===== src/rtl/lbist_pattern_gen_if.sv =====
// LBIST pattern generator bus: run control, CUT pattern/response, signature.
// LBIST_GOLDEN_CMP_EN adds the GOLDEN input and PASS output.
interface lbist_pattern_gen_if #(
  parameter int WIDTH = 8
);
  logic             START;
  logic [WIDTH-1:0] SEED;
  logic [7:0]       NUM_PAT;
  logic [WIDTH-1:0] RESP;
  logic [WIDTH-1:0] PAT;
  logic             PAT_VALID;
  logic [WIDTH-1:0] SIG_OUT;
  logic             BUSY;
  logic             DONE;
`ifdef LBIST_GOLDEN_CMP_EN
  logic [WIDTH-1:0] GOLDEN;
  logic             PASS;

  modport master (
    output START, SEED, NUM_PAT, RESP, GOLDEN,
    input  PAT, PAT_VALID, SIG_OUT, BUSY, DONE, PASS
  );

  modport slave (
    input  START, SEED, NUM_PAT, RESP, GOLDEN,
    output PAT, PAT_VALID, SIG_OUT, BUSY, DONE, PASS
  );
`else
  modport master (
    output START, SEED, NUM_PAT, RESP,
    input  PAT, PAT_VALID, SIG_OUT, BUSY, DONE
  );

  modport slave (
    input  START, SEED, NUM_PAT, RESP,
    output PAT, PAT_VALID, SIG_OUT, BUSY, DONE
  );
`endif
endinterface


===== src/rtl/lbist_pattern_gen.sv =====
// LBIST pattern source (Galois LFSR) and response compactor (MISR).
// Optional golden compare under LBIST_GOLDEN_CMP_EN.
module lbist_pattern_gen #(
  parameter int               WIDTH     = 8,
  parameter logic [WIDTH-1:0] LFSR_TAPS = 'hB8,
  parameter logic [WIDTH-1:0] MISR_TAPS = 'hB8,
  parameter int               CUT_LAT   = 1
) (
  input logic CLK,
  input logic RST,
  lbist_pattern_gen_if.slave bus
);

  typedef enum logic [2:0] {
    S_IDLE,
    S_LOAD,
    S_RUN,
    S_DRAIN,
    S_DONE
  } state_t;

  localparam logic [8:0] LAT_M1 =
    9'((CUT_LAT == 0) ? 0 : CUT_LAT - 1);

  state_t           state;
  state_t           state_nxt;
  logic [WIDTH-1:0] lfsr;
  logic [WIDTH-1:0] misr;
  logic [WIDTH-1:0] misr_nxt;
  logic [WIDTH-1:0] misr_fin;
  logic [WIDTH-1:0] sig_q;
  logic [8:0]       cnt;
  logic [7:0]       n_m1;
  logic             pat_valid;
  logic             resp_en;
  logic             last_pat;
  logic             drain_end;
  logic             enter_done;

  assign pat_valid  = (state == S_RUN);
  assign last_pat   = (cnt == {1'b0, n_m1});
  assign drain_end  = (cnt == LAT_M1);
  assign enter_done = (state_nxt == S_DONE)
                   && (state != S_DONE);

  assign misr_nxt = ((misr >> 1)
                  ^ (misr[0] ? MISR_TAPS : '0))
                  ^ bus.RESP;
  assign misr_fin = resp_en ? misr_nxt : misr;

  generate
    if (CUT_LAT == 0) begin : g_nolat
      assign resp_en = pat_valid;
    end else begin : g_lat
      logic [CUT_LAT-1:0] pv;
      // Delay PAT_VALID by the CUT latency to time response capture
      always_ff @(posedge CLK) begin
        if (RST || state == S_LOAD) begin
          pv <= '0;
        end else begin
          pv[0] <= pat_valid;
          for (int i = 1; i < CUT_LAT; i++)
            pv[i] <= pv[i-1];
        end
      end
      assign resp_en = pv[CUT_LAT-1];
    end
  endgenerate

  // State register
  always_ff @(posedge CLK) begin
    if (RST) state <= S_IDLE;
    else     state <= state_nxt;
  end

  // Next-state decode
  always_comb begin
    state_nxt = state;
    unique case (state)
      S_IDLE:  if (bus.START) state_nxt = S_LOAD;
      S_LOAD:  state_nxt = S_RUN;
      S_RUN: begin
        if (last_pat)
          state_nxt = (CUT_LAT == 0) ? S_DONE
                                     : S_DRAIN;
      end
      S_DRAIN: if (drain_end) state_nxt = S_DONE;
      S_DONE:  state_nxt = S_IDLE;
      default: state_nxt = S_IDLE;
    endcase
  end

  // LFSR, pattern/drain counter and signature capture
  always_ff @(posedge CLK) begin
    if (RST) begin
      lfsr  <= 'd1;
      misr  <= '0;
      cnt   <= '0;
      n_m1  <= '0;
      sig_q <= '0;
    end else begin
      if (state == S_LOAD) misr <= '0;
      else if (resp_en)    misr <= misr_nxt;
      if (enter_done) sig_q <= misr_fin;
      unique case (state)
        S_LOAD: begin
          lfsr <= (bus.SEED == '0) ? 'd1 : bus.SEED;
          cnt  <= '0;
          n_m1 <= bus.NUM_PAT - 8'd1;
        end
        S_RUN: begin
          lfsr <= (lfsr >> 1)
                ^ (lfsr[0] ? LFSR_TAPS : '0);
          cnt  <= last_pat ? 9'd0 : cnt + 9'd1;
        end
        S_DRAIN: cnt <= cnt + 9'd1;
        default: ;
      endcase
    end
  end

`ifdef LBIST_GOLDEN_CMP_EN
  logic pass_q;
  // Compare final signature with the golden value
  always_ff @(posedge CLK) begin
    if (RST)             pass_q <= 1'b0;
    else if (enter_done) pass_q <= (misr_fin == bus.GOLDEN);
  end
  assign bus.PASS = pass_q;
`endif

  assign bus.PAT       = pat_valid ? lfsr : '0;
  assign bus.PAT_VALID = pat_valid;
  assign bus.SIG_OUT   = sig_q;
  assign bus.BUSY      = (state == S_LOAD)
                      || (state == S_RUN)
                      || (state == S_DRAIN);
  assign bus.DONE      = (state == S_DONE);

endmodule

===== src/flat_wrapper.sv =====
// flat-port wrapper written by rule: the top's interface ports become plain ports
module lbist_pattern_gen_flat 
#(
  parameter int               WIDTH     = 8,
  parameter logic [WIDTH-1:0] LFSR_TAPS = 'hB8,
  parameter logic [WIDTH-1:0] MISR_TAPS = 'hB8,
  parameter int               CUT_LAT   = 1
)
  (CLK, RST, bus_START, bus_SEED, bus_NUM_PAT, bus_RESP, bus_PAT, bus_PAT_VALID, bus_SIG_OUT, bus_BUSY, bus_DONE);
  lbist_pattern_gen_if #(.WIDTH(WIDTH)) bus_i ();
  input logic CLK;
  input logic RST;
  input wire logic [$bits(bus_i.START)-1:0] bus_START;
  input wire logic [$bits(bus_i.SEED)-1:0] bus_SEED;
  input wire logic [$bits(bus_i.NUM_PAT)-1:0] bus_NUM_PAT;
  input wire logic [$bits(bus_i.RESP)-1:0] bus_RESP;
  output wire logic [$bits(bus_i.PAT)-1:0] bus_PAT;
  output wire logic [$bits(bus_i.PAT_VALID)-1:0] bus_PAT_VALID;
  output wire logic [$bits(bus_i.SIG_OUT)-1:0] bus_SIG_OUT;
  output wire logic [$bits(bus_i.BUSY)-1:0] bus_BUSY;
  output wire logic [$bits(bus_i.DONE)-1:0] bus_DONE;
  assign bus_i.START = bus_START;
  assign bus_i.SEED = bus_SEED;
  assign bus_i.NUM_PAT = bus_NUM_PAT;
  assign bus_i.RESP = bus_RESP;
  assign bus_PAT = bus_i.PAT;
  assign bus_PAT_VALID = bus_i.PAT_VALID;
  assign bus_SIG_OUT = bus_i.SIG_OUT;
  assign bus_BUSY = bus_i.BUSY;
  assign bus_DONE = bus_i.DONE;
  lbist_pattern_gen #(.WIDTH(WIDTH), .LFSR_TAPS(LFSR_TAPS), .MISR_TAPS(MISR_TAPS), .CUT_LAT(CUT_LAT)) u_core (.CLK(CLK), .RST(RST), .bus(bus_i));
endmodule

===== config.mk =====
export PLATFORM = ihp-sg13g2
export DESIGN_NAME = lbist_pattern_gen_flat
export DESIGN_NICKNAME = d
export VERILOG_FILES = /design/src/rtl/lbist_pattern_gen_if.sv /design/src/rtl/lbist_pattern_gen.sv /design/src/flat_wrapper.sv
export SDC_FILE = /design/constraint.sdc
export NUM_CORES = 1
export LEC_CHECK = 0
export ABC_AREA = 1
export BUFFER_PORTS_ARGS = -buffer_cell sg13g2_buf_2
export CAP_MARGIN = 20
export CORE_MARGIN = 20
export CORE_UTILIZATION = 35
export CTS_CLUSTER_SIZE = 6
export DETAILED_ROUTE_END_ITERATION = 6
export SLEW_MARGIN = 20
export SYNTH_ARGS = -nofsm -noshare
export SYNTH_HDL_FRONTEND = slang
export SYNTH_SLANG_ARGS = --single-unit
export TNS_END_PERCENT = 100

===== constraint.sdc =====
create_clock -name CLK -period 1.3 [get_ports CLK]
set_input_delay 0.195 -clock CLK [delete_from_list [all_inputs] [get_ports CLK]]
set_output_delay 0.195 -clock CLK [all_outputs]
set_load 0.02 [all_outputs]

Yosys cells after proc, flatten, opt, wreduce, memory -nomap -nowiden
Cells that the tools add are included.
Operators by class
  reduce and logical (&&, ||, !) cells: 10
  add/sub/neg operators: 2
  bitwise logic cells: 3
  multiplexer cells: 12
  equality and inequality tests: 7
Operator list (count)
  8-bit two-way mux: 5
  9-bit one-hot mux with 3 select lines: 1
  8-bit one-hot mux with 2 select lines: 1
  7-bit by 8-bit XOR with 8-bit output: 2
  3-bit one-hot mux with 4 select lines: 1
  9-bit by 1-bit adder with 9-bit output (second input constant): 1
  9-bit by 8-bit equality test with 1-bit output: 1
  9-bit zero test: 1
  3-bit two-way mux: 3
  9-bit two-way mux: 1
  8-bit zero test: 1
  8-bit by 1-bit subtractor with 8-bit output (second input constant): 1
  8-bit XOR: 1
  3-bit by 2-bit equality test with 1-bit output (second input constant): 2
  3-bit equality test (second input constant): 2
  3-bit by 1-bit equality test with 1-bit output (second input constant): 1
  3-bit zero test: 1
  1-bit logical OR: 3
  3-bit != test (second input constant): 1
  3-bit nonzero test: 1
  2-bit nonzero test: 1
  2-bit OR reduction: 1
  1-bit logical AND: 1
Storage, ports and cells
  flip-flop bits (word level): 45
  output and inout bits: 19

Longest topological paths before layout
Gate-level depths: netlist (run 1).
  depth after elaboration: 5
  depth in mapped cells: 8

Least setup slack after synthesis (run 1)
Ideal clock, no wire load.
  path kind: reg2reg
  start point: register u_core.state[2]
  end point: register u_core.lfsr[3]
  path slack: 0.211 ns
  period minus slack after synthesis: 1.089 ns
  required time: 1.176 ns
  stages on the path, launching flop included: 8
  arrival: 0.965 ns
  buffers on the path: 0
  path through: dfrbpq_1 inv_2 nand2_2 nor2_2 inv_4 nor2_2 mux2_1 a21oi_1
Between the ends
  word-level cells in the longest chain between the ends: 2
  elaborated cells between the ends (all ways): 4
  classes of those cells: 2 x eq/ne; 1 x mux; 1 x reduce/logical
Ends and longest elaborated chain
  start, declared: line lbist_pattern_gen.sv:25  | state_t state;
  start signal, assigned: line lbist_pattern_gen.sv:73  | else state <= state_nxt;
  3-bit by 2-bit equality test with 1-bit output *
  net bus_PAT_VALID: line flat_wrapper.sv:18  | output wire logic [$bits(bus_i.PAT_VALID)-1:0] bus_PAT_VALID;
  8-bit one-hot mux with 2 select lines or 2-bit nonzero test (tied branches)
  end signal, assigned: line lbist_pattern_gen.sv:107  | lfsr <= (bus.SEED == '0) ? 'd1 : bus.SEED;
  end signal, assigned: line lbist_pattern_gen.sv:112  | lfsr <= (lfsr >> 1)
  end, declared: line lbist_pattern_gen.sv:27  | logic [WIDTH-1:0] lfsr;
Mark *: on every way through the listed nets, which the timed path passes. The rest lies on a longest branch.
A chain may end at the register's enable or synchronous reset.

Worst setup path after layout (run 1)
  start point: register u_core.state[2]
  end point: output port bus_PAT[0]
Between the ends
  word-level cells in the longest chain between the ends: 2
Ends and longest elaborated chain
  3-bit by 2-bit equality test with 1-bit output: line lbist_pattern_gen.sv:40  | assign pat_valid = (state == S_RUN);
  8-bit two-way mux: line lbist_pattern_gen.sv:132  | assign bus.PAT = pat_valid ? lfsr : '0;
  end, declared: line flat_wrapper.sv:17  | output wire logic [$bits(bus_i.PAT)-1:0] bus_PAT;
No other way between the ends.

==> summary.md, run 1 <==
| Metric | Value |
|---|---|
| Inserted Diodes | 0 |
| CP Capture Type | output pin |
| Cts-stage hold buffer count | 0 |
| Via Count | 2044 |
| Max-fanout violation count | 0 |
| Die width | 152 um |
| Initial antenna violation count | 0 |
| Die Span Y | 152 um |
| Seq/Total Area, Yosys | 0.505 |
| Share of layout cells above drive strength 1 | 0.199 |
| Worst skew pair latency | 0.23 ns |
| Vias per std cell | 5.16 |
| Final min period | 1.23 ns |
| Net count, final | 422 |
| WL per Instance | roughly 20 um |
| Max cap viols | 0 |
| Vias in the first global route | 1987 |
| Power, Total | 3.00 mW |
| WL final | 8080 um |
| Aggregate global-route resource usage | 0.0471 |
| Crit path kind | register to output pin |
| Max Freq | between 0.8 and 0.9 GHz |
| Final number of setup-violating endpoints | 0 |
| Cell taking the most area after synthesis | dfrbpq_1 |
| RSZ-0062 raised after global routing | true |
| Core ar. | ~12000 um^2 |
| Post-route ant nets | 0 |
| Worst Tran Pin Value | 0.293 ns |
| # rows | 28 |
| Residual DRC | 0 |
| Initial core utilization | 0.371 |
| Area grow syn2layout | 22.7% |
| CTS tree | built |
| Status | complete, no violations |
| Req. time, crit path | 1.11 ns |
| H-tree depth | 3 |
| Area contributors post-synth | dfrbpq_1 (50%), a21oi_1 (9.1%), xnor2_1 (6.0%), nor2_1 (5.3%), o21ai_1 (5.0%) |
| Final hold slack | 0.133 ns |
| Cells after Synth | 281 |
| Share of the synthesized area in the top cell type | 0.505 |
| Post-Syn Area per Cell | between 15 and 20 um^2 |
| Final count of hold timing violations | 0 |
| Clock sinks | 45 |
| First-pass GRT wire length | between 10000 and 15000 um |
| Starting DRT DRC Count | 95 |
| Die footprint | 23000 um^2 |
| CTS Root Cell | buf_4 |
| Period utilization | 0.949 |
| Critical path arrival | 1.04 ns |
| Hpwl dp | 6480 um |
| Yosys warns | 1 |
| GPL Wtd Cong | 0.518 |
| Clock Path Buffers | 2 |
| Hold crit path type | primary input to register |
| Clock transition at the registers of the reported paths | 0.05 ns |
| #FFs+latches synth | 45 |
| P_leak | 419 nW |
| I/O pins | 46 |
| Final TNS setup | 0 ns |
| First-pass DRT Iterations | 4 |
| Clock skew | 0.00748 ns |
| Max Slew Vio Count | 0 |
| Relative slew slack | 0.883 |
| GRT overflow | 0 |
| Reg-to-reg slack, setup | 0.12 ns |
| Largest net degree at the start of global routing | 9 |
| Critical Path Fanout Max | 5 |
| Port Buffer Count | between 40 and 50 |
| Worst setup SP type | register |
| IR drop worst, VDD | 0.00563 V |
| Power Density | 560 nW/um^2 |
| N_taps | 0 |
| CTS Buf Count | 9 |
| Post-synthesis cell type count | 27 |
| Synth Cell Area | between 4000 and 5000 um^2 |
==> cells in the final DEF, fill, tap and decap left out, drive strengths merged, types with 3 or more instances in the layout <==
cell	synthesis	final
o21ai	24	24
a221oi	3	3
buf	7	75
nand2b	7	7
nand3	13	13
dfrbpq	45	45
nor3	9	9
xnor2	18	18
nor4	3	3
nand2	28	28
tiehi	1	45
inv	28	31
nor2b	9	9
nor2	35	35
a21oi	46	46
==> report_power, final <==
group	total, mW	internal [mW]	switching, mW
clock network	0.564	0.261	0.303
logic	0.403	0.169	0.234
registers	2.03	1.99	0.0440
==> cell usage after synthesis, drive strengths merged <==
cell / instances
a21oi: 46
dfrbpq: 45
nor2: 35
inv: 28
nand2: 28
o21ai: 24
xnor2: 18
nand3: 13
nor2b: 9
nor3: 9
buf: 7
nand2b: 7
a221oi: 3
nor4: 3
xor2: 2
a22oi: 1
and2: 1
mux2: 1
tiehi: 1
==> flip-flops by register name (all words and copies together), names as in the netlist <==
name,count
u_core.state,3
u_core.cnt,9
u_core.g_lat.pv,1
u_core.lfsr,8
u_core.misr,8
u_core.n_m1,8
u_core.bus.SIG_OUT,8
==> path summary, 6_finish.rpt <==
kind / startpoint / depth (start not counted) / to
worst max-delay path: u_core.state[2]$_SDFF_PP0_ / 7 / bus_PAT[0]
worst min register to register: u_core.lfsr[2]$_SDFFE_PP0P_ / 2 / u_core.lfsr[2]$_SDFFE_PP0P_
worst min-delay path: bus_NUM_PAT[0] / 2 / u_core.n_m1[0]$_SDFFE_PP0P_
worst max register to register: u_core.cnt[0]$_SDFFE_PP0P_ / 6 / u_core.bus.SIG_OUT[1]$_SDFFE_PP0P_
==> routing by layer <==
| layer | wire (um) | global-route usage | vias to the layer above |
|---|---|---|---|
| Metal5 | 0 | 0 | - |
| Metal4 | 84 | 0 | 0 |
| Metal3 | 3640 | 0.0797 | 22 |
| Metal1 | - | - | 1152 |
| Metal2 | 4360 | 0.112 | 870 |
==> metrics by stage <==
step	utilization	cells	cell area [um^2]	setup slack, ns
floorplan	-	325	4690	0.211
global placement	0.436	378	5140	0.150
detailed placement	0.436	378	5140	0.127
CTS	0.450	392	5300	0.00173
global route	0.455	396	5360	-0.00970
finish	0.455	396	5360	0.0659
==> area by class of cell <==
type	count	area [um^2]
fillers	744	6430
flip-flops and latches	45	2210
multi-input cells	200	1900
repair buffers	66	604
tie cells	45	327
inverters	28	169
clock buffers	9	131
clock inverters	3	16.3
==> cell families (layout without fill, tap and decap cells) <==
logic type	Yosys count	after routing	synth area share
and+or+nand+nor	105	105	0.205
buffers and inverters	35	106	0.0577
other	1	45	0.00166
xor gates and xnor gates	20	20	0.0665
DFF	45	45	0.505
AOI/OAI and AO/OA	74	74	0.160
muxes	1	1	0.00415
==> critical path: stages, from the launching register on <==
cell      delay, ns
dfrbpq_2       0.21
inv_2          0.04
nand2_2        0.06
nor2_2         0.12
inv_4          0.05
buf_2          0.09
nor2_2         0.12
buf_8          0.11
==> what timing repair did <==
| item | 4_1_cts | 5_1_grt |
|---|---|---|
| gates resized for setup | 0 | 4 |
| endpoints found under the setup margin | 2 | 2 |
| pin swaps | 1 | 2 |
| endpoints found under the hold margin | 0 | 0 |
| setup buffers | 2 | 4 |
Power figures use the tool's default switching activity.
==> run 2, diff against run 1 <==
==> constraint.sdc (replaced) <==
create_clock -name CLK -period 1.1 [get_ports CLK]
set_input_delay 0.165 -clock CLK [delete_from_list [all_inputs] [get_ports CLK]]
set_output_delay 0.165 -clock CLK [all_outputs]
set_load 0.02 [all_outputs]
==> run 2 against run 1 <==
Critical path type is now register to register. Highest routed layer unchanged. Critical endpoint is now u_core.lfsr[3]$_SDFFE_PP0P_. Non-clock buffer count increased by 35. Power increased by 22%. Largest power group unchanged. Largest cell class unchanged. The run now ends with setup timing unresolved. Sequential power increased by 19%.
==> summary.md, run 2 (synthesis gave the netlist of run 1 again) <==
| Metric | Value |
|---|---|
| Hpwl dp | 6700 um |
| Net count, final | 457 |
| Max incr delay on CP | 0.19 ns |
| GR Metal4 Demand/Resource | 0 |
| CTS Buf Count | 9 |
| Vias in the first global route | 2178 |
| Final hold slack | 0.101 ns |
| Share of layout cells above drive strength 1 | 0.255 |
| Die Span Y | around 150 um |
| Worst setup SP type | register |
| GPL Wtd Cong | 0.517 |
| WL final | around 8600 um |
| Initial antenna violation count | 0 |
| Status | finished with violations |
| Final number of setup-violating endpoints | 2 |
| Max reg flops | 9 |
| Post-route ant nets | 0 |
| Critical path arrival | about 1.2 ns |
| Commonest non-fill, non-tap cell in the layout | tiehi |
| Die footprint | 23000 um^2 |
| Final min period | 1.11 ns |
| Final count of hold timing violations | 0 |
| H-tree depth | 3 |
| Max Slew Vio Count | 0 |
| # rows | 28 |
| Slowest cell on the critical path | dfrbpq_2 |
| Clock Path Buffers | 2 |
| Setup WS pre-CTS | -0.00637 ns |
| Metal2 Use GR | 0.128 |
| Aggregate global-route resource usage | 0.0512 |
| Hold crit path type | primary input to register |
| Worst Tran Pin Value | 0.226 ns |
| CTS Root Cell | buf_4 |
| Critical Path Fanout Max | 5 |
| Largest Register | u_core.cnt |
| Starting DRT DRC Count | approximately 140 |
| Crit path kind | register to register |
| Metal3 Use GR | 0.0824 |
| Cells after DPL | 389 |
| Period utilization | 1.01 |
| Final TNS setup | -0.0153 ns |
| WL per Instance | 19.9 um |
| N_taps | 0 |
| CP Capture Type | register |
| Power, Total | ~3.7 mW |
| Residual DRC | 0 |
| Inserted Diodes | 0 |
| Clock skew | 0.00359 ns |
| First-pass GRT wire length | 13400 um |
| Max cap viols | 0 |
| Most frequent cells in the layout | tiehi (45), buf_2 (44), a21oi_1 (42) |
| IR drop worst, VDD | 0.00690 V |
| Max Freq | 0.900 GHz |
| Fill count | just over 700 |
| Relative slew slack | 0.910 |
| Clock sinks | 45 |
| Area grow syn2layout | 34.8% |
| Initial core utilization | 0.371 |
| CTS tree | built |
| P_leak | 397 nW |
| Max-fanout violation count | 0 |
| Largest net degree at the start of global routing | 9 |
| Failing checks | setup timing |
| RSZ-0062 raised after global routing | true |
| Power Density | 620 nW/um^2 |
| GR peak layer | Metal2 |
| Non-filler instance count after layout | 431 |
| Req. time, crit path | 1.22 ns |
| Cts-stage hold buffer count | 0 |
| Crit path top cell by count | nor2_2 |
| Port Buffer Count | 45 |
| First-pass DRT Iterations | 4 |
| GRT overflow | 0 |
| Vias per std cell | 5.01 |
| Via Count | around 2200 |
| Post-layout worst setup margin | -0.0113 ns |
| Worst skew pair latency | 0.23 ns |
| Die width | 152 um |
| I/O pins | 46 |
| Core ar. | between 10000 and 15000 um^2 |
| Clock transition at the registers of the reported paths | 0.05 ns |
| Crit-path cells | inv_2 > nand2_2 > nor2_2 > inv_4 > buf_4 > nor2_2 > buf_2 > buf_8 > mux2_1 > a21oi_2 |
==> run 2: cell types whose count changed in the layout (fill, tap and decap cells not counted), moves of 4 or more <==
cell	before	now
dfrbpq_2	2	6
inv_2	3	7
buf_1	16	41
buf_8	2	14
nand2_1	26	21
dfrbpq_1	43	39
inv_1	26	22
nand2_2	2	7
==> run 2: repair_timing <==
item                                    CTS  global route
pin swaps                                 4            10
hold endpoints to repair                  0             0
gates resized for setup                  20            26
setup buffers                            16            15
endpoints found under the setup margin   10            42
gates cloned                              0             0
==> run 2: area by class of cell <==
cell class | instances | area, um^2 | area share
clock buffers | 9 | 131 | 0.0222
clock inverters | 3 | 16.3 | 0.00277
inverters | 28 | 176 | 0.0299
multi-input cells | 200 | 1960 | 0.334
flip-flops and latches | 45 | 2220 | 0.376
tie cells | 45 | 327 | 0.0555
repair buffers | 101 | 1060 | 0.179
==> run 2: where the power goes <==
part,switching (mW),internal (mW)
logic,0.307,0.278
registers,0.0496,2.36
clock network,0.351,0.309
==> run 2: routing by layer <==
metal | routed length, um | vias up
Metal5 | 0 | -
Metal2 | 4780 | 906
Metal4 | 118 | 0
Metal3 | 3680 | 25
Metal1 | - | 1227
==> run 2: path summary, 6_finish.rpt <==
path                                                  start                     endpoint  depth (start not counted)  slack (ns)
worst min register to register  u_core.lfsr[7]$_SDFFE_PP0P_  u_core.lfsr[7]$_SDFFE_PP0P_                          2        0.31
worst min-delay path                         bus_NUM_PAT[0]  u_core.n_m1[0]$_SDFFE_PP0P_                          2        0.10
worst max register to register   u_core.state[2]$_SDFF_PP0_  u_core.lfsr[3]$_SDFFE_PP0P_                         10       -0.01
worst max-delay path             u_core.state[2]$_SDFF_PP0_  u_core.lfsr[3]$_SDFFE_PP0P_                         10       -0.01
==> run 2: worst max-delay path: cells and delay by family, from the launching register on <==
kind / cells / cell delay (ns)
buffers and inverters: 5 / 0.34
AOI/OAI and AO/OA: 1 / 0.05
DFF: 1 / 0.19
and+or+nand+nor: 3 / 0.24
muxes: 1 / 0.16
==> run 2: per-stage QoR <==
step | util | instance area, um^2
2_1_floorplan | - | 4690
3_3_place_gp | 0.443 | 5220
3_5_place_dp | 0.443 | 5220
4_1_cts | 0.474 | 5590
5_1_grt | 0.499 | 5890
6_report | 0.499 | 5890
==> run 3, diff against run 2 <==
--- a/config.mk
+++ b/config.mk
@@ -12,6 +12,8 @@
 export CORE_UTILIZATION = 35
 export CTS_CLUSTER_SIZE = 6
 export DETAILED_ROUTE_END_ITERATION = 6
+export GPL_TIMING_DRIVEN = 0
+export REMOVE_ABC_BUFFERS = 1
 export SLEW_MARGIN = 20
 export SYNTH_ARGS = -nofsm -noshare
 export SYNTH_HDL_FRONTEND = slang
==> run 3 against run 2 <==
The flow still finishes with violations (setup timing). Register-to-register slack barely moved. Worst setup slack got worse by 0.021 ns. Critical path depth fell by 3. Clock-buffer cell count did not move. Combinational power rose by 1%. Sequential share of layout area barely moved. Final cell count fell by 1.4%. Worst hold slack improved by 0.0040 ns. Clock skew rose by 0.0039 ns. Cell area fell by 0.15%.
==> summary.md, run 3 (synthesis gave the netlist of run 1 again) <==
| Metric | Value |
|---|---|
| First-pass GRT wire length | 13700 um |
| Req. time, crit path | 0.94 ns |
| Wire length on Metal4 | 208 um |
| Metal2 wire length | 4630 um |
| Final min period | 1.13 ns |
| WL per Instance | 20.4 um |
| Hold crit path type | primary input to register |
| Power Density | around 620 nW/um^2 |
| GRT overflow | 0 |
| Initial core utilization | 0.371 |
| WL final | 8650 um |
| Net count, final | 451 |
| Hpwl dp | between 6000 and 7000 um |
| Post-layout worst setup margin | -0.0328 ns |
| Clock transition at the registers of the reported paths | 0.05 ns |
| Max incr delay on CP | 0.19 ns |
| Share of layout cells above drive strength 1 | 0.242 |
| Power, Total | roughly 3.7 mW |
| GPL Wtd Cong | 0.522 |
| Via Count | 2174 |
| Clock Path Buffers | 2 |
| Commonest non-fill, non-tap cell in the layout | tiehi |
| Inserted Diodes | 0 |
| Die width | 152 um |
| IR drop worst, VDD | just under 0.04 V |
| N_taps | 0 |
| Max Freq | ~0.88 GHz |
| Worst setup SP type | register |
| Max Slew Vio Count | 0 |
| P_leak | 399 nW |
| Clock sinks | 45 |
| H-tree depth | 3 |
| RSZ-0062 raised after global routing | true |
| Die Span Y | 152 um |
| Fill count | 710 |
| Largest Register | u_core.cnt |
| CTS Buf Count | 9 |
| Max-fanout violation count | 0 |
| Max reg flops | 9 |
| Post-route ant nets | 0 |
| Crit-path cells | inv_2 > nand2_2 > nor2_2 > inv_4 > buf_16 > nor2b_2 > buf_8 |
| CTS Root Cell | buf_4 |
| Largest net degree at the start of global routing | 9 |
| Area of the multi-input gates | a little under 2000 um^2 |
| Period utilization | 1.03 |
| Failing checks | setup timing |
| I/O pins | 46 |
| Core ar. | about 12000 um^2 |
| Critical path arrival | 0.97 ns |
| Vias per std cell | 5.12 |
| Initial antenna violation count | 0 |
| Port Buffer Count | 45 |
| Final count of hold timing violations | 0 |
| Clock skew | 0.00751 ns |
| Status | finished with violations |
| Slowest cell on the critical path | dfrbpq_2 |
| Cts-stage hold buffer count | 0 |
| Die footprint | 23000 um^2 |
| Starting DRT DRC Count | between 70 and 80 |
| Relative slew slack | 0.918 |
| Crit path kind | register to output pin |
| CTS tree | built |
| Worst Tran Pin Value | 0.206 ns |
| Worst skew pair latency | 0.23 ns |
| Setup WS pre-CTS | -0.380 ns |
| First-pass DRT Iterations | 4 |
| Critical Path Fanout Max | 8 |
| Seq. cell area | 2210 um^2 |
| Residual DRC | 0 |
| Area grow syn2layout | 34.6% |
| Vias in the first global route | about 2200 |
| # rows | 28 |
| Final number of setup-violating endpoints | 10 |
| Most frequent cells in the layout | tiehi (45), a21oi_1 (44), buf_2 (43) |
| CP Capture Type | output pin |
| Metal3 WL | 3810 um |
| Max cap viols | 0 |
| Aggregate global-route resource usage | 0.0521 |
[run 3: cell types whose count changed in the layout (fill, tap and decap cells not counted), moves of 2 or more]
| cell | change |
|---|---|
| a21oi_2 | -2 |
| dfrbpq_1 | +2 |
| buf_1 | -5 |
| buf_4 | -2 |
| dfrbpq_2 | -2 |
| a21oi_1 | +2 |
| buf_16 | +2 |
[run 3: critical path, delay by kind of cell, from the launching register on]
kind	cells	cell delay [ns]
buffers and inverters	4	0.27
flip-flops	1	0.19
AND/OR/NAND/NOR	3	0.27
[run 3: metal layers]
metal	up-vias	GRT usage	part of all wire
Metal5	-	0	0
Metal4	0	0	0.024
Metal3	38	0.0800	0.44
Metal2	923	0.135	0.54
Metal1	1213	-	-
[run 3: layout make-up]
cell class              count  area share
flip-flops and latches     45       0.376
clock buffers               9      0.0222
inverters                  28      0.0299
clock inverters             3     0.00278
multi-input cells         200       0.331
repair buffers             95       0.182
tie cells                  45      0.0556
[run 3: path summary, 6_finish.rpt]
check	from	to	slack (ns)	depth (start not counted)
setup / recovery	u_core.state[2]$_SDFF_PP0_	bus_PAT[3]	-0.03	7
setup reg to reg	u_core.cnt[6]$_SDFFE_PP0P_	u_core.cnt[3]$_SDFFE_PP0P_	0	6
hold / removal	bus_NUM_PAT[0]	u_core.n_m1[0]$_SDFFE_PP0P_	0.11	2
hold reg to reg	u_core.n_m1[1]$_SDFFE_PP0P_	u_core.n_m1[1]$_SDFFE_PP0P_	0.31	2
[run 3: repair_timing]
item / CTS / global route
setup endpoints to repair: 37 / 29
pin swaps: 7 / 6
cloned: 0 / 0
hold endpoints to repair: 0 / 0
setup buffers: 22 / 16
gates resized for setup: 33 / 21
[run 3: report_power, final]
part	internal, mW	switching, mW
clock network	0.309	0.369
registers	2.35	0.0500
logic	0.285	0.305
total	2.95	0.724
[run 3: stage by stage]
step | hold slack [ns] | instance area, um^2 | utilization | cells | TNS, ns
after floorplan | 0.218 | 4600 | - | 318 | -0.0371
after global placement | 0.291 | 5010 | 0.425 | 363 | -8.73
after detailed placement | 0.298 | 5120 | 0.434 | 378 | -5.64
after CTS | 0.0949 | 5600 | 0.475 | 411 | -0.205
after global routing | 0.0837 | 5880 | 0.499 | 425 | -2.05
final | 0.105 | 5880 | 0.499 | 425 | -0.106
